==> config.mk <==
export PLATFORM = asap7
export DESIGN_NAME = mono_conf_driver
export DESIGN_NICKNAME = d
export VERILOG_FILES = /design/src/rtl/mono_conf_driver.sv
export SDC_FILE = /design/constraint.sdc
export NUM_CORES = 1
export LEC_CHECK = 0
export BUFFER_PORTS_ARGS = -buffer_cell BUFx4_ASAP7_75t_R
export CAP_MARGIN = 20
export CELL_PAD_IN_SITES_DETAIL_PLACEMENT = 2
export CELL_PAD_IN_SITES_GLOBAL_PLACEMENT = 2
export CORE_MARGIN = 1.2
export CORE_UTILIZATION = 40
export CORNER = WC
export DETAILED_ROUTE_END_ITERATION = 12
export PLACE_DENSITY = 0.8
export SLEW_MARGIN = 5
export SYNTH_ARGS = -nofsm -noshare
export SYNTH_HDL_FRONTEND = slang
export SYNTH_SLANG_ARGS = --single-unit
==> constraint.sdc <==
# times in ps, capacitances in fF
create_clock -name Clk -period 2040 [get_ports Clk]
set_clock_uncertainty 15 [all_clocks]
set_input_delay 102 -clock Clk [delete_from_list [all_inputs] [get_ports Clk]]
set_output_delay 102 -clock Clk [all_outputs]
set_load 1 [all_outputs]
==> src/rtl/mono_conf_driver.sv <==
// mono_conf_driver
//   Serialises a bit stream held in a byte-wide source memory into a chip
//   configuration shift register, reads the chip's serial output back into a
//   byte-wide readback memory, then pulses either the global-register load
//   (LdDAC) or the pixel-latch load (LdPix).
//
// Ports
//   Clk, nRST            system clock, asynchronous active-low reset
//   START                one-cycle request (ignored while BUSY)
//   SEL_PIX, EN_SR_RST   load target / pre-shift reset enable, sampled at START
//   NBITS                number of bits to shift (0..4644), sampled at START
//   BUSY, DONE           transfer in progress / one-cycle completion pulse
//   MEM_RD/ADDR/DATA     source byte read port (data one cycle after MEM_RD)
//   RB_WE/ADDR/DATA      readback byte write port
//   Clk_Conf, SR_In      chip shift clock and serial data
//   SR_RST, LdDAC, LdPix chip shift-register reset and load strobes
//   SR_OUT               chip serial output
//
// Each bit slot is 2*CLK_DIV Clk cycles: Clk_Conf low for the first CLK_DIV
// cycles, high for the rest. SR_In changes on the edge closing slot cycle 1,
// SR_OUT is sampled on the edge closing slot cycle CLK_DIV-1.
module mono_conf_driver #(
    parameter int unsigned CLK_DIV = 4
) (
    input  logic        Clk,
    input  logic        nRST,
    input  logic        START,
    input  logic        SEL_PIX,
    input  logic        EN_SR_RST,
    input  logic [12:0] NBITS,
    output logic        BUSY,
    output logic        DONE,
    output logic        MEM_RD,
    output logic [9:0]  MEM_ADDR,
    input  logic [7:0]  MEM_DATA,
    output logic        RB_WE,
    output logic [9:0]  RB_ADDR,
    output logic [7:0]  RB_DATA,
    output logic        Clk_Conf,
    output logic        SR_In,
    output logic        SR_RST,
    output logic        LdDAC,
    output logic        LdPix,
    input  logic        SR_OUT
);

    localparam logic [9:0] HALF      = 10'(CLK_DIV);
    localparam logic [9:0] HALF_M1   = 10'(CLK_DIV - 1);
    localparam logic [9:0] SLOT_LAST = 10'(2 * CLK_DIV - 1);
    localparam logic [9:0] LOAD_LAST = 10'(3 * CLK_DIV - 1);

    typedef enum logic [2:0] {
        IDLE,
        SRRST,
        SHIFT,
        LOAD,
        FINISH
    } state_t;

    state_t      state, state_n;
    logic [9:0]  cyc, cyc_n;
    logic [12:0] bit_cnt, bit_n;
    logic [12:0] nbits_q, nbits_n;
    logic        sel_pix_q, sel_pix_n;

    logic        busy_n, done_n, mem_rd_n, clk_conf_n, sr_rst_n;
    logic        ld_phase, ld_dac_n, ld_pix_n;
    logic [9:0]  mem_addr_n;

    logic [7:0]  data_byte;
    logic [7:0]  rb_acc, rb_next;
    logic        bit_last, byte_last;

    // Next-state logic. Outputs are computed from the *next* state/counters
    // so that every strobe comes straight out of a flop and lines up with
    // the state it belongs to.
    always_comb begin
        state_n   = state;
        cyc_n     = cyc + 10'd1;
        bit_n     = bit_cnt;
        nbits_n   = nbits_q;
        sel_pix_n = sel_pix_q;
        bit_last  = (bit_cnt == nbits_q - 13'd1);

        case (state)
            IDLE: begin
                cyc_n = '0;
                if (START) begin
                    nbits_n   = NBITS;
                    sel_pix_n = SEL_PIX;
                    bit_n     = '0;
                    if (NBITS == '0)
                        state_n = FINISH;
                    else if (EN_SR_RST)
                        state_n = SRRST;
                    else
                        state_n = SHIFT;
                end
            end
            SRRST: begin
                if (cyc == SLOT_LAST) begin
                    state_n = SHIFT;
                    cyc_n   = '0;
                end
            end
            SHIFT: begin
                if (cyc == SLOT_LAST) begin
                    cyc_n = '0;
                    if (bit_last)
                        state_n = LOAD;
                    else
                        bit_n = bit_cnt + 13'd1;
                end
            end
            LOAD: begin
                if (cyc == LOAD_LAST) begin
                    state_n = FINISH;
                    cyc_n   = '0;
                end
            end
            FINISH: begin
                state_n = IDLE;
                cyc_n   = '0;
            end
            default: begin
                state_n = IDLE;
                cyc_n   = '0;
            end
        endcase

        busy_n     = (state_n != IDLE);
        done_n     = (state == FINISH);
        mem_rd_n   = (state_n == SHIFT) && (cyc_n == '0) && (bit_n[2:0] == 3'd0);
        mem_addr_n = mem_rd_n ? bit_n[12:3] : MEM_ADDR;
        clk_conf_n = (state_n == SHIFT) && (cyc_n >= HALF);
        sr_rst_n   = (state_n == SRRST);
        ld_phase   = (state_n == LOAD) && (cyc_n >= HALF);
        ld_dac_n   = ld_phase && !sel_pix_n;
        ld_pix_n   = ld_phase && sel_pix_n;
    end

    always_ff @(posedge Clk or negedge nRST) begin
        if (!nRST) begin
            state     <= IDLE;
            cyc       <= '0;
            bit_cnt   <= '0;
            nbits_q   <= '0;
            sel_pix_q <= 1'b0;
            BUSY      <= 1'b0;
            DONE      <= 1'b0;
            MEM_RD    <= 1'b0;
            MEM_ADDR  <= '0;
            Clk_Conf  <= 1'b0;
            SR_RST    <= 1'b0;
            LdDAC     <= 1'b0;
            LdPix     <= 1'b0;
        end else begin
            state     <= state_n;
            cyc       <= cyc_n;
            bit_cnt   <= bit_n;
            nbits_q   <= nbits_n;
            sel_pix_q <= sel_pix_n;
            BUSY      <= busy_n;
            DONE      <= done_n;
            MEM_RD    <= mem_rd_n;
            MEM_ADDR  <= mem_addr_n;
            Clk_Conf  <= clk_conf_n;
            SR_RST    <= sr_rst_n;
            LdDAC     <= ld_dac_n;
            LdPix     <= ld_pix_n;
        end
    end

    // Readback packing: the first bit of a byte clears the accumulator so a
    // short final byte is written with zeros above its last valid bit.
    always_comb begin
        rb_next              = (bit_cnt[2:0] == 3'd0) ? '0 : rb_acc;
        rb_next[bit_cnt[2:0]] = SR_OUT;
        byte_last            = (bit_cnt[2:0] == 3'd7) || bit_last;
    end

    always_ff @(posedge Clk or negedge nRST) begin
        if (!nRST) begin
            data_byte <= '0;
            SR_In     <= 1'b0;
            rb_acc    <= '0;
            RB_WE     <= 1'b0;
            RB_ADDR   <= '0;
            RB_DATA   <= '0;
        end else begin
            RB_WE <= 1'b0;
            if (state == SHIFT && cyc == 10'd1) begin
                // First bit of a byte comes straight from the memory bus,
                // the rest from the captured copy.
                if (bit_cnt[2:0] == 3'd0) begin
                    data_byte <= MEM_DATA;
                    SR_In     <= MEM_DATA[0];
                end else begin
                    SR_In <= data_byte[bit_cnt[2:0]];
                end
            end
            if (state == SHIFT && cyc == HALF_M1) begin
                rb_acc <= rb_next;
                if (byte_last) begin
                    RB_WE   <= 1'b1;
                    RB_ADDR <= bit_cnt[12:3];
                    RB_DATA <= rb_next;
                end
            end
        end
    end

endmodule

==> tab_implementation.tex, run 1 <==
\begin{tabular}{lr}
\hline
Metric & Value \\
\hline
\multicolumn{2}{l}{\textbf{Route}} \\
\quad First-iteration detailed-routing DRC count & 101 \\
\quad Detailed-routing iteration count for the pre-antenna-repair pass & 3 \\
\quad WL per Instance & 2.16 microns \\
\quad Post-route DRC & 0 \\
\quad Number of vias in the routed layout & 5536 \\
\quad Remaining antenna violation count after routing & 0 \\
\quad Detail-routed via count per cell & $\sim$6.7 \\
\quad Final wirelength & 1770 microns \\
\multicolumn{2}{l}{\textbf{Global route}} \\
\quad Layer carrying the most global-route usage & M2 \\
\quad GRT Overall Usage & 0.0790 \\
\quad Number of global-route vias before repair & 5548 \\
\quad Global-route congestion overflow total & 0 \\
\quad Global-route track usage on M2 & 0.180 \\
\quad Wire length of the first global-routing pass & 2860 microns \\
\quad Grt M3 use & 0.164 \\
\quad Largest net degree at the start of global routing & 61 \\
\quad M4 Use GR & 0.0168 \\
\multicolumn{2}{l}{\textbf{Pwr}} \\
\quad Max IR drop VDD & roughly 0.46 mV \\
\quad P per Cell Area & 2130 nW/um\^{}2 \\
\quad Post-layout power & 197 uW \\
\quad LEAKAGE & around 960 nW \\
\multicolumn{2}{l}{\textbf{Synthesis}} \\
\quad Synth Flop Type & DFFASRHQNx1 \\
\quad Biggest area contributors in the synthesized netlist & DFFASRHQNx1 (44\%), OA21x2 (5.2\%), NAND2x1 (4.8\%), INVx1 (4.3\%), AND3x1 (3.6\%) \\
\quad Number of synthesized register bits & a little over 90 \\
\quad Synth async-reset ratio & 1.00 \\
\quad Synth top area share & 0.441 \\
\quad Average instance area after synthesis & between 0.1 and 0.15 sq um \\
\quad Number of distinct library cells after synthesis & 38 \\
\quad Post-synthesis sequential area ratio & 0.441 \\
\quad Area of the mapped netlist & about 80 sq um \\
\quad Cell accounting for the most synthesized area & DFFASRHQNx1 \\
\quad Synth Instances & 577 \\
\quad Number of warnings issued by yosys & 1 \\
\multicolumn{2}{l}{\textbf{Clock network}} \\
\quad Clock network latency to the later pin of the worst-skew pair & between 90 and 100 ps \\
\quad Clock Root Buffer & BUFx4 \\
\quad Level count of the clock H-tree & 3 \\
\quad Clock sink total & a little over 90 \\
\quad Clock buffer depth & 2 \\
\quad TritonCTS clock tree & done \\
\quad Hold-fix buffer count after cts & 0 \\
\quad Clock transition time at the flip-flop clock pins of the worst setup and hold paths & 44 ps \\
\quad Total CTS buffers & 9 \\
\quad CTS-repair resized insts & 0 \\
\quad \# Post-CTS Setup Buffers & 0 \\
\multicolumn{2}{l}{\textbf{Final layout}} \\
\quad Nets & $\sim$740 \\
\quad Syn-to-layout area delta & 15.9\% \\
\quad Count of inserted antenna diode cells & 0 \\
\quad Fraction of final layout cells with drive strength greater than 1 & 0.303 \\
\multicolumn{2}{l}{\textbf{Critical path}} \\
\quad Setup slack of the worst register-to-register path & approximately 1200 ps \\
\quad Classification of the worst setup path & flip-flop to flip-flop \\
\quad Worst Setup Start Kind & flip-flop \\
\quad Worst R2R End & MEM\_ADDR[5]\$\_DFFE\_PN0P\_ \\
\quad Required time of the critical path & between 2000 and 2500 ps \\
\quad Arr. time, crit path & 845 ps \\
\quad Worst stage delay on the critical path & 136 ps \\
\quad Count of cells along the worst register-to-register path & 10 \\
\quad Crit Reg-Reg Startpoint & cyc[2]\$\_DFF\_PN0\_ \\
\quad Cell family with the largest share of critical-path delay & simple AND/OR/NAND/NOR gates \\
\quad Largest driver fanout on the critical path & 8 \\
\quad Cell-by-cell trace of the critical path & OR3x1 -> OR5x1 -> AO32x1 -> OR2x2 -> AOI21x1 -> INVx3 -> OR4x1 -> OR3x2 -> INVx6 -> OA21x2 \\
\quad Master of the slowest instance on the critical path & DFFASRHQNx1 \\
\quad Sort of element at the end of the critical path & flip-flop \\
\quad Crit path buffers/inverters & 2 \\
\multicolumn{2}{l}{\textbf{Placement}} \\
\quad Routability cong. & 0.570 \\
\quad Number of input and output port buffers inserted & between 60 and 70 \\
\quad Sum of net half-perimeters after detailed placement & 1370 microns \\
\multicolumn{2}{l}{\textbf{Die}} \\
\quad Die Outline Area & 274 sq um \\
\quad Std-Cell Core Area & roughly 190 sq um \\
\quad Starting density of the core & 0.412 \\
\quad Chip Height & 16.5 microns \\
\quad Ports placed on the boundary & 64 \\
\quad Width of the chip & 16.5 microns \\
\quad Row Count & 51 \\
\multicolumn{2}{l}{\textbf{STA}} \\
\quad Setup\_tns & 0 ps \\
\quad Peak clock frequency supported by timing & 1260 MHz \\
\quad Final clock period utilization by the worst path & 0.388 \\
\quad Max-Slew Margin vs Limit & 0.256 \\
\quad RSZ-0062 raised after global routing & false \\
\quad Final min period & 791 ps \\
\quad Final number of setup-violating endpoints & 0 \\
\quad Transition time of the tightest slew-check pin & 238 ps \\
\quad Number of hold violations in the final report & 0 \\
\quad Final count of pins violating max slew & 0 \\
\multicolumn{2}{l}{\textbf{Min path}} \\
\quad Class of the most critical hold timing path & input port to async pin \\
\multicolumn{2}{l}{\textbf{Run status}} \\
\quad Run status & completed \\
\multicolumn{2}{l}{\textbf{Run}} \\
\quad Number of max-cap violations & 0 \\
\hline
\end{tabular}
[where the power goes]
group	switching [mW]	internal, mW	total [mW]
clock network	0.0146	0.00889	0.0235
registers	0.0152	0.0544	0.0698
logic	0.0491	0.0541	0.104
[per-stage QoR]
stage,cells,area (sq um),utilization,hold WS [ps],setup WS (ps)
after floorplan,669,84.0,-,58.8,1317
after global placement,805,91.2,0.470,70.0,1261
after detailed placement,805,91.2,0.470,72.3,1252
after CTS,821,92.8,0.478,24.5,1249
after global routing,821,92.8,0.478,19.3,1226
final,821,92.8,0.478,23.7,1249
[cell families (layout without fill, tap and decap cells)]
kind of cell	after synthesis	count (layout)	synth area share
AOI/OAI and AO/OA	128	128	0.179
other	1	93	0.000547
and+or+nand+nor	215	215	0.252
buffers and inverters	115	165	0.0782
xor gates and xnor gates	25	25	0.0501
DFF	93	93	0.441
[cell usage after synthesis, types with 2 or more instances]
| master | n |
|---|---|
| NAND3x1 | 3 |
| OR2x2 | 19 |
| NAND2x1 | 44 |
| BUFx2 | 29 |
| NOR3x1 | 3 |
| OR5x1 | 2 |
| OA211x2 | 9 |
| OAI21x1 | 9 |
| INVx1 | 79 |
| INVx2 | 2 |
| AND2x2 | 27 |
| AO22x1 | 9 |
| AOI21x1 | 15 |
| AND4x1 | 16 |
| OA31x2 | 4 |
| OR3x1 | 25 |
| BUFx6f | 2 |
| OR4x1 | 16 |
| AND3x1 | 33 |
| XNOR2x2 | 11 |
| DFFASRHQNx1 | 93 |
| AO32x1 | 4 |
| AND5x1 | 5 |
| XOR2x2 | 14 |
| AO21x1 | 31 |
| NOR2x1 | 20 |
| OA21x2 | 41 |
| OA22x2 | 2 |
[worst register-to-register path, stage delays in order (launching register included)]
cell and delay [ps]:
DFFASRHQNx1 136, OR3x1 71, OR5x1 117, AO32x1 72
OR2x2 40, AOI21x1 36, INVx3 27, OR4x1 99
OR3x2 90, INVx6 25, OA21x2 37
[how the worst max path moves through the flow]
stage | startpoint | cells after the start | slack [ps] | end
6_report | cyc[2]$_DFF_PN0_ | 10 | 1249 | MEM_ADDR[5]$_DFFE_PN0P_
2_1_floorplan | cyc[2]$_DFF_PN0_ | 13 | 1317 | MEM_ADDR[1]$_DFFE_PN0P_
4_1_cts | cyc[2]$_DFF_PN0_ | 10 | 1249 | MEM_ADDR[7]$_DFFE_PN0P_
3_5_place_dp | NBITS[12] | 12 | 1252 | MEM_ADDR[5]$_DFFE_PN0P_
3_3_place_gp | NBITS[12] | 12 | 1261 | MEM_ADDR[5]$_DFFE_PN0P_
5_1_grt | nbits_q[2]$_DFFE_PN0P_ | 10 | 1226 | RB_DATA[4]$_DFFE_PN0P_
[cell type report]
type,count,area [sq um]
multi-input cells,368,38.5
fillers,1291,101
clock inverters,5,0.423
inverters,83,3.76
tie cells,93,4.07
clock buffers,11,1.17
repair buffers,66,6.65
well taps,102,2.97
flip-flops and latches,93,35.3
[per-layer routing]
| metal | part of all wire | routed length [microns] |
|---|---|---|
| M3 | 0.50 | 879 |
| M7 | 0 | 0 |
| M2 | 0.42 | 753 |
| M6 | 0 | 0 |
| M5 | 0.025 | 45 |
| M4 | 0.053 | 94 |
[layout by cell type (no fill, tap or decap), drive strengths merged, types with 2 or more instances in the layout]
cell type,count
AND4,16
OAI21,9
NAND3,3
OA31,4
AND2,27
NOR2,20
AOI21,15
BUF,77
AO21,31
OR3,26
OR4,16
OR5,2
OA22,2
DFFASRHQN,93
OR2,19
TIEHI,93
AO22,9
NOR3,3
NAND2,44
AND5,6
INV,88
AO32,4
XNOR2,11
OA211,9
XOR2,14
AND3,33
OA21,41
[state kept, by name, summed over array words and instances (netlist names), 3 cells and up]
signal     cells
bit_cnt       13
data_byte      8
cyc           10
state          3
nbits_q       13
rb_acc         8
RB_ADDR       10
MEM_ADDR      10
RB_DATA        8
(Power assumes the default switching activity.)
==> run 2: changes to the inputs <==
Settings changed: CORE_UTILIZATION 40 to 36, PLACE_DENSITY 0.8 to 0.76.
Clock period 2040 ps to 640 ps, I/O delays scaled along.
==> run 2 against run 1 <==
The run now ends with setup timing unresolved. Maximum frequency rose by 22%. Utilization is 0.48 points lower. Sequential power grew to 3.0 times the previous value. Critical path depth grew 2. Final area up 10%. Wire length up 13%. Sequential share of layout area shrank 3.6 points. Clock-buffer cell count increased by 2. Combinational power rose to 3.7 times the previous value. Largest power group unchanged.
==> tab_implementation.tex, run 2 (same netlist as run 1, synthesis figures left out) <==
\begin{tabular}{lr}
\hline
Metric & Value \\
\hline
\multicolumn{2}{l}{\textbf{Run status}} \\
\quad Run status & complete, but fails checks (was completed) \\
\quad Violations in the final reports & setup timing \\
\multicolumn{2}{l}{\textbf{Die}} \\
\quad Die Outline Area & 300 sq um (was 274 sq um) \\
\quad Row Count & 54 (was 51) \\
\quad Chip Height & 17.3 microns (was 16.5 microns) \\
\quad Width of the chip & 17.3 microns (was 16.5 microns) \\
\quad Ports placed on the boundary & 64 (unchanged) \\
\quad Std-Cell Core Area & 217 sq um (was 194 sq um) \\
\quad Starting density of the core & 0.370 (was 0.412) \\
\multicolumn{2}{l}{\textbf{Pwr}} \\
\quad Net switching fraction of the power & 0.392 (was 0.400) \\
\quad Combinational group share of total power & 0.568 (was 0.527) \\
\quad Max IR drop VDD & 1.63 mV (was 0.465 mV) \\
\quad Clock network fraction of total power & 0.126 (was 0.119) \\
\quad Proportion of power drawn by flip-flops and latches & 0.306 (was 0.354) \\
\quad Internal Power & 412 uW (was 117 uW) \\
\quad Net switching power of the design & 266 uW (was 78.9 uW) \\
\quad LEAKAGE & 1140 nW (was 959 nW) \\
\quad P per Cell Area & 6630 nW/um\^{}2 (was 2130 nW/um\^{}2) \\
\multicolumn{2}{l}{\textbf{Final layout}} \\
\quad Footprint of the multi-input gates & 38.6 sq um (was 38.5 sq um) \\
\quad Area used by sequential logic in the layout & 35.3 sq um (unchanged) \\
\quad Syn-to-layout area delta & 28.0\% (was 15.9\%) \\
\quad Largest registers & bit\_cnt x13, nbits\_q x13 (unchanged) \\
\quad Filler instances & 1471 (was 1291) \\
\quad Most frequent cells in the layout & BUFx2 (106), DFFASRHQNx1 (93), TIEHIx1 (93) (was DFFASRHQNx1 (93), TIEHIx1 (93), INVx1 (79)) \\
\quad Fraction of final layout cells with drive strength greater than 1 & 0.401 (was 0.303) \\
\quad Count of inserted antenna diode cells & 0 (unchanged) \\
\quad Layout Cells excl Fill & 943 (was 821) \\
\quad Most common cell after layout, fill and taps aside & BUFx2 \\
\quad Nets & 857 (was 741) \\
\multicolumn{2}{l}{\textbf{Placement}} \\
\quad Total instance count after detailed placement & 874 (was 805) \\
\quad Number of input and output port buffers inserted & 63 (unchanged) \\
\quad Sum of net half-perimeters after detailed placement & 1510 microns (was 1370 microns) \\
\quad Routability cong. & 0.580 (was 0.570) \\
\multicolumn{2}{l}{\textbf{Critical path}} \\
\quad Largest driver fanout on the critical path & 4 (was 8) \\
\quad Sort of element at the end of the critical path & flip-flop (unchanged) \\
\quad Arr. time, crit path & 701 ps (was 845 ps) \\
\quad Required time of the critical path & 692 ps (was 2094 ps) \\
\quad Worst Setup Start Kind & flip-flop (unchanged) \\
\quad Setup slack of the worst register-to-register path & -8 ps (was 1249 ps) \\
\quad Classification of the worst setup path & flip-flop to flip-flop (unchanged) \\
\multicolumn{2}{l}{\textbf{Route}} \\
\quad M4 wire length & 102 microns (was 94 microns) \\
\quad Number of vias in the routed layout & 6039 (was 5536) \\
\quad Final wirelength & 2010 microns (was 1770 microns) \\
\quad WL per Instance & 2.13 microns (was 2.16 microns) \\
\quad First-iteration detailed-routing DRC count & 127 (was 101) \\
\quad Detail-routed via count per cell & 6.40 (was 6.74) \\
\quad Remaining antenna violation count after routing & 0 (unchanged) \\
\quad M3 wire length & 1040 microns (was 879 microns) \\
\quad Wire length on M2 & 812 microns (was 753 microns) \\
\quad Post-route DRC & 0 (unchanged) \\
\quad Detailed-routing iteration count for the pre-antenna-repair pass & 4 (was 3) \\
\multicolumn{2}{l}{\textbf{Clock network}} \\
\quad Clock buffer depth & 2 (unchanged) \\
\quad Total CTS buffers & 9 (unchanged) \\
\quad Clock network latency to the later pin of the worst-skew pair & 99 ps (was 97 ps) \\
\quad Level count of the clock H-tree & 3 (unchanged) \\
\quad Clock Root Buffer & BUFx4 (unchanged) \\
\quad TritonCTS clock tree & done (unchanged) \\
\quad Clock sink total & 93 (unchanged) \\
\quad Clock transition time at the flip-flop clock pins of the worst setup and hold paths & 47 ps (was 44 ps) \\
\multicolumn{2}{l}{\textbf{STA}} \\
\quad Final count of pins violating max slew & 0 (unchanged) \\
\quad Max-Slew Margin vs Limit & 0.296 (was 0.256) \\
\quad Peak clock frequency supported by timing & 1540 MHz (was 1260 MHz) \\
\quad Setup\_tns & -52.5 ps (was 0 ps) \\
\quad Final min period & 648 ps (was 791 ps) \\
\quad Final WS setup & -8.46 ps (was 1249 ps) \\
\quad Final number of setup-violating endpoints & 10 (was 0) \\
\quad Transition time of the tightest slew-check pin & 225 ps (was 238 ps) \\
\quad RSZ-0062 raised after global routing & true (was false) \\
\quad Final clock period utilization by the worst path & 1.01 (was 0.388) \\
\quad Number of hold violations in the final report & 0 (unchanged) \\
\multicolumn{2}{l}{\textbf{Global route}} \\
\quad Wire length of the first global-routing pass & 3220 microns (was 2860 microns) \\
\quad Global-route congestion overflow total & 0 (unchanged) \\
\quad Number of global-route vias before repair & 6215 (was 5548) \\
\quad Largest net degree at the start of global routing & 57 (was 61) \\
\quad GRT Overall Usage & 0.0828 (was 0.0790) \\
\multicolumn{2}{l}{\textbf{Min path}} \\
\quad Class of the most critical hold timing path & input port to flip-flop (was input port to async pin) \\
\multicolumn{2}{l}{\textbf{Run}} \\
\quad Number of max-cap violations & 0 (unchanged) \\
\hline
\end{tabular}
[run 2: worst max-delay path: stages (launching register included)]
cell         delay [ps]
DFFASRHQNx1         109
BUFx3                44
XNOR2x2              61
AND3x1               28
OA211x2              50
OA21x2               47
AND3x1               34
AOI21x1              29
INVx3                16
OR4x1                60
OR3x2                70
BUFx6f               36
AOI21x1              17
[run 2: what timing repair did]
item	CTS	global route
hold endpoints to repair	82	3
setup endpoints to repair	10	19
pin swaps	7	6
hold buffers	45	2
gates cloned	1	0
setup buffers	1	4
[run 2: layout make-up]
cell class                      instances  area share
Multi-Input combinational cell        369       0.377
Sequential cell                        93       0.344
Timing Repair Buffer                  181       0.153
Tie cell                               93      0.0397
Inverter                               83      0.0370
Tap cell                              108      0.0307
Clock buffer                           13      0.0157
Clock inverter                          3     0.00285
[run 2: final timing paths]
path                                        start                       to  depth (start not counted)
max                        nbits_q[2]$_DFFE_PN0P_  MEM_ADDR[6]$_DFFE_PN0P_                         12
min                                     NBITS[11]  nbits_q[11]$_DFFE_PN0P_                          4
max reg2reg                nbits_q[2]$_DFFE_PN0P_  MEM_ADDR[6]$_DFFE_PN0P_                         12
min reg2reg                RB_DATA[4]$_DFFE_PN0P_   RB_DATA[4]$_DFFE_PN0P_                          1
max in group asynchronous                    nRST         cyc[3]$_DFF_PN0_                          5
min in group asynchronous                    nRST   RB_ADDR[8]$_DFFE_PN0P_                          5
[run 2: metal layers]
layer	global-route usage	share of wire
M3	0.180	0.52
M6	0	0
M4	0.0172	0.051
M5	0.0224	0.026
M2	0.181	0.40
M7	0	0
[run 2: metrics by stage]
stage          hold WS [ps]  worst slack [ps]  area, sq um   util  power (mW)
2_1_floorplan         -11.2             -72.6         84.2      -       0.498
3_3_place_gp           66.6              8.44         96.5  0.446       0.577
3_5_place_dp           66.9             -1.91         96.5  0.446       0.586
4_1_cts                3.17             -8.93          102  0.471       0.679
5_1_grt               0.132             -21.9          102  0.473       0.708
6_report               6.89             -8.46          102  0.473       0.679
[run 2: power by group through the flow]
stage                     clock (mW)  sequential (mW)  combinational [mW]
after floorplan                    0            0.210               0.288
after global placement             0            0.209               0.368
after detailed placement           0            0.210               0.376
after CTS                     0.0872            0.208               0.384
after global routing          0.0921            0.211               0.405
final                         0.0858            0.208               0.386
==> run 3: changes to the inputs <==
Settings changed: HOLD_SLACK_MARGIN from default to 10.0.
==> run 3 against run 2 <==
The run still ends with setup timing unresolved. Die area stayed put. Via count is 1.9% higher. Register-to-register slack hardly changed. Clock-buffer cell count stayed put. Non-clock buffer count is 20 higher. Highest routed layer unchanged.
==> tab_implementation.tex, run 3 (same netlist as run 1, synthesis figures left out) <==
\begin{tabular}{lr}
\hline
Metric & Value \\
\hline
\multicolumn{2}{l}{\textbf{Run status}} \\
\quad Run status & complete, but fails checks (unchanged) \\
\quad Violations in the final reports & setup timing (unchanged) \\
\multicolumn{2}{l}{\textbf{Route}} \\
\quad M4 wire length & 116 microns (was 102 microns) \\
\quad Post-route DRC & 0 (unchanged) \\
\quad M3 wire length & 1070 microns (was 1040 microns) \\
\quad WL per Instance & 2.13 microns (about the same) \\
\quad Remaining antenna violation count after routing & 0 (unchanged) \\
\quad Uppermost layer routed & M5 (unchanged) \\
\quad Final wirelength & 2050 microns (was 2010 microns) \\
\quad Wire length on M2 & 820 microns (was 812 microns) \\
\quad First-iteration detailed-routing DRC count & 126 (was 127) \\
\quad Detail-routed via count per cell & 6.39 (was 6.40) \\
\quad Detailed-routing iteration count for the pre-antenna-repair pass & 3 (was 4) \\
\quad Number of vias in the routed layout & 6154 (was 6039) \\
\multicolumn{2}{l}{\textbf{STA}} \\
\quad Setup\_tns & -47.1 ps (was -52.5 ps) \\
\quad Final clock period utilization by the worst path & 1.01 (about the same) \\
\quad Final WS setup & -8.01 ps (was -8.46 ps) \\
\quad Final number of setup-violating endpoints & 8 (was 10) \\
\quad Final min period & 648 ps (about the same) \\
\quad RSZ-0062 raised after global routing & true (unchanged) \\
\quad Transition time of the tightest slew-check pin & 218 ps (was 225 ps) \\
\quad Number of hold violations in the final report & 0 (unchanged) \\
\quad Peak clock frequency supported by timing & 1540 MHz (about the same) \\
\quad Max-Slew Margin vs Limit & 0.320 (was 0.296) \\
\quad Final count of pins violating max slew & 0 (unchanged) \\
\multicolumn{2}{l}{\textbf{Final layout}} \\
\quad Nets & 877 (was 857) \\
\quad Largest registers & bit\_cnt x13, nbits\_q x13 (unchanged) \\
\quad Most common cell after layout, fill and taps aside & BUFx2 (unchanged) \\
\quad Layout Cell Area excl Fill & 104 sq um (was 102 sq um) \\
\quad Most frequent cells in the layout & BUFx2 (126), DFFASRHQNx1 (93), TIEHIx1 (93) (was BUFx2 (106), DFFASRHQNx1 (93), TIEHIx1 (93)) \\
\quad Footprint of the multi-input gates & 38.6 sq um (unchanged) \\
\quad Fraction of final layout cells with drive strength greater than 1 & 0.416 (was 0.401) \\
\quad Count of inserted antenna diode cells & 0 (unchanged) \\
\quad Area used by sequential logic in the layout & 35.3 sq um (unchanged) \\
\quad Syn-to-layout area delta & 29.9\% (was 28.0\%) \\
\quad Filler instances & 1479 (was 1471) \\
\multicolumn{2}{l}{\textbf{Die}} \\
\quad Row Count & 54 (unchanged) \\
\quad Chip Height & 17.3 microns (unchanged) \\
\quad Ports placed on the boundary & 64 (unchanged) \\
\quad Std-Cell Core Area & 217 sq um (unchanged) \\
\quad Die Outline Area & 300 sq um (unchanged) \\
\quad Starting density of the core & 0.370 (unchanged) \\
\quad Width of the chip & 17.3 microns (unchanged) \\
\multicolumn{2}{l}{\textbf{Pwr}} \\
\quad LEAKAGE & 1160 nW (was 1140 nW) \\
\quad P per Cell Area & 6650 nW/um\^{}2 (was 6630 nW/um\^{}2) \\
\quad Net switching power of the design & 270 uW (was 266 uW) \\
\quad Combinational group share of total power & 0.576 (was 0.568) \\
\quad Internal Power & 421 uW (was 412 uW) \\
\quad Clock network fraction of total power & 0.124 (was 0.126) \\
\quad Net switching fraction of the power & 0.390 (was 0.392) \\
\quad Max IR drop VDD & 1.63 mV (about the same) \\
\quad Proportion of power drawn by flip-flops and latches & 0.300 (was 0.306) \\
\multicolumn{2}{l}{\textbf{Clock network}} \\
\quad Clock Root Buffer & BUFx4 (unchanged) \\
\quad TritonCTS clock tree & done (unchanged) \\
\quad Clock transition time at the flip-flop clock pins of the worst setup and hold paths & 45 ps (was 47 ps) \\
\quad Clock sink total & 93 (unchanged) \\
\quad Clock network latency to the later pin of the worst-skew pair & 99 ps (about the same) \\
\quad Level count of the clock H-tree & 3 (unchanged) \\
\quad Total CTS buffers & 9 (unchanged) \\
\quad Clock buffer depth & 2 (unchanged) \\
\multicolumn{2}{l}{\textbf{Global route}} \\
\quad Wire length of the first global-routing pass & 3280 microns (was 3220 microns) \\
\quad Largest net degree at the start of global routing & 57 (unchanged) \\
\quad GRT Overall Usage & 0.0842 (was 0.0828) \\
\quad Number of global-route vias before repair & 6311 (was 6215) \\
\quad Global-route congestion overflow total & 0 (unchanged) \\
\multicolumn{2}{l}{\textbf{Critical path}} \\
\quad Largest driver fanout on the critical path & 4 (unchanged) \\
\quad Cell-by-cell trace of the critical path & BUFx3 -> XNOR2x2 -> AND3x1 -> OA211x2 -> OA21x2 -> AND3x1 -> AOI21x1 -> INVx3 -> OR4x1 -> OR3x2 -> BUFx6f -> AOI21x1 (unchanged) \\
\quad Master of the slowest instance on the critical path & DFFASRHQNx1 (unchanged) \\
\quad Required time of the critical path & 692 ps (about the same) \\
\quad Worst Setup Start Kind & flip-flop (unchanged) \\
\quad Arr. time, crit path & 700 ps (was 701 ps) \\
\quad Classification of the worst setup path & flip-flop to flip-flop (unchanged) \\
\quad Sort of element at the end of the critical path & flip-flop (unchanged) \\
\quad Worst stage delay on the critical path & 110 ps (was 109 ps) \\
\multicolumn{2}{l}{\textbf{Min path}} \\
\quad Class of the most critical hold timing path & input port to flip-flop (unchanged) \\
\multicolumn{2}{l}{\textbf{Placement}} \\
\quad Number of input and output port buffers inserted & 63 (unchanged) \\
\quad Routability cong. & 0.580 (unchanged) \\
\quad Total cell area at the placement stage & 96.5 sq um (unchanged) \\
\quad Sum of net half-perimeters after detailed placement & 1510 microns (unchanged) \\
\quad Worst slack after detailed placement & -1.91 ps (unchanged) \\
\multicolumn{2}{l}{\textbf{Run}} \\
\quad Number of max-cap violations & 0 (unchanged) \\
\hline
\end{tabular}
## run 3: changes by cell type in the layout (fill, tap and decap cells not counted)
cell,change
BUFx2,+20
BUFx3,-1
BUFx4f,+1
INVx1,-1
INVx2,+1
## run 3: final timing paths
kind / endpoint / depth (start not counted) / slack, ps / startpoint
min reg2reg: RB_DATA[4]$_DFFE_PN0P_ / 1 / 67 / RB_DATA[4]$_DFFE_PN0P_
max reg2reg: MEM_ADDR[6]$_DFFE_PN0P_ / 12 / -8 / nbits_q[2]$_DFFE_PN0P_
max: MEM_ADDR[6]$_DFFE_PN0P_ / 12 / -8 / nbits_q[2]$_DFFE_PN0P_
min in group asynchronous: RB_ADDR[8]$_DFFE_PN0P_ / 5 / 23 / nRST
min: data_byte[0]$_DFFE_PN0P_ / 4 / 18 / MEM_DATA[0]
max in group asynchronous: cyc[4]$_DFF_PN0_ / 5 / 524 / nRST
## run 3: metrics by stage
step / util / cells / total power, mW / hold WS, ps
2_1_floorplan: - / 669 / 0.498 / -11.2
3_3_place_gp: 0.446 / 874 / 0.577 / 66.6
3_5_place_dp: 0.446 / 874 / 0.586 / 66.9
4_1_cts: 0.477 / 954 / 0.689 / 10.2
5_1_grt: 0.480 / 963 / 0.721 / 10.4
6_report: 0.480 / 963 / 0.692 / 17.8
## run 3: timing repair
| action | CTS | global route |
|---|---|---|
| endpoints found under the hold margin | 85 | 5 |
| setup buffers | 1 | 4 |
| pin swaps | 7 | 7 |
| endpoints found under the setup margin | 10 | 25 |
| cloned | 1 | 0 |
| hold buffers | 62 | 5 |
## run 3: area by class of cell
| type | instances | share of cell area |
|---|---|---|
| well taps | 108 | 0.0303 |
| inverters | 83 | 0.0366 |
| clock inverters | 3 | 0.00281 |
| tie cells | 93 | 0.0391 |
| multi-input cells | 369 | 0.371 |
| flip-flops and latches | 93 | 0.339 |
| clock buffers | 13 | 0.0154 |
| repair buffers | 201 | 0.165 |
## run 3: power groups by stage
| stage | Combinational, mW | Clock [mW] | Sequential (mW) |
|---|---|---|---|
| detailed placement | 0.376 | 0 | 0.210 |
| CTS | 0.394 | 0.0872 | 0.208 |
| finish | 0.398 | 0.0857 | 0.208 |
| global placement | 0.368 | 0 | 0.209 |
| global route | 0.418 | 0.0919 | 0.211 |
| floorplan | 0.288 | 0 | 0.210 |
## run 3: worst max-delay path, delay by kind of cell, from the launching register on
kind	cells	cell delay, ps
simple gates	4	193
compound gates	4	142
buf+inv	3	95
flops	1	110
xor+xnor	1	60
## run 3: routing by layer
metal | global-route usage | vias up
M7 | 0 | -
M6 | 0 | 0
M5 | 0.0183 | 0
M4 | 0.0209 | 45
M3 | 0.183 | 222
M2 | 0.185 | 3493
M1 | - | 2394
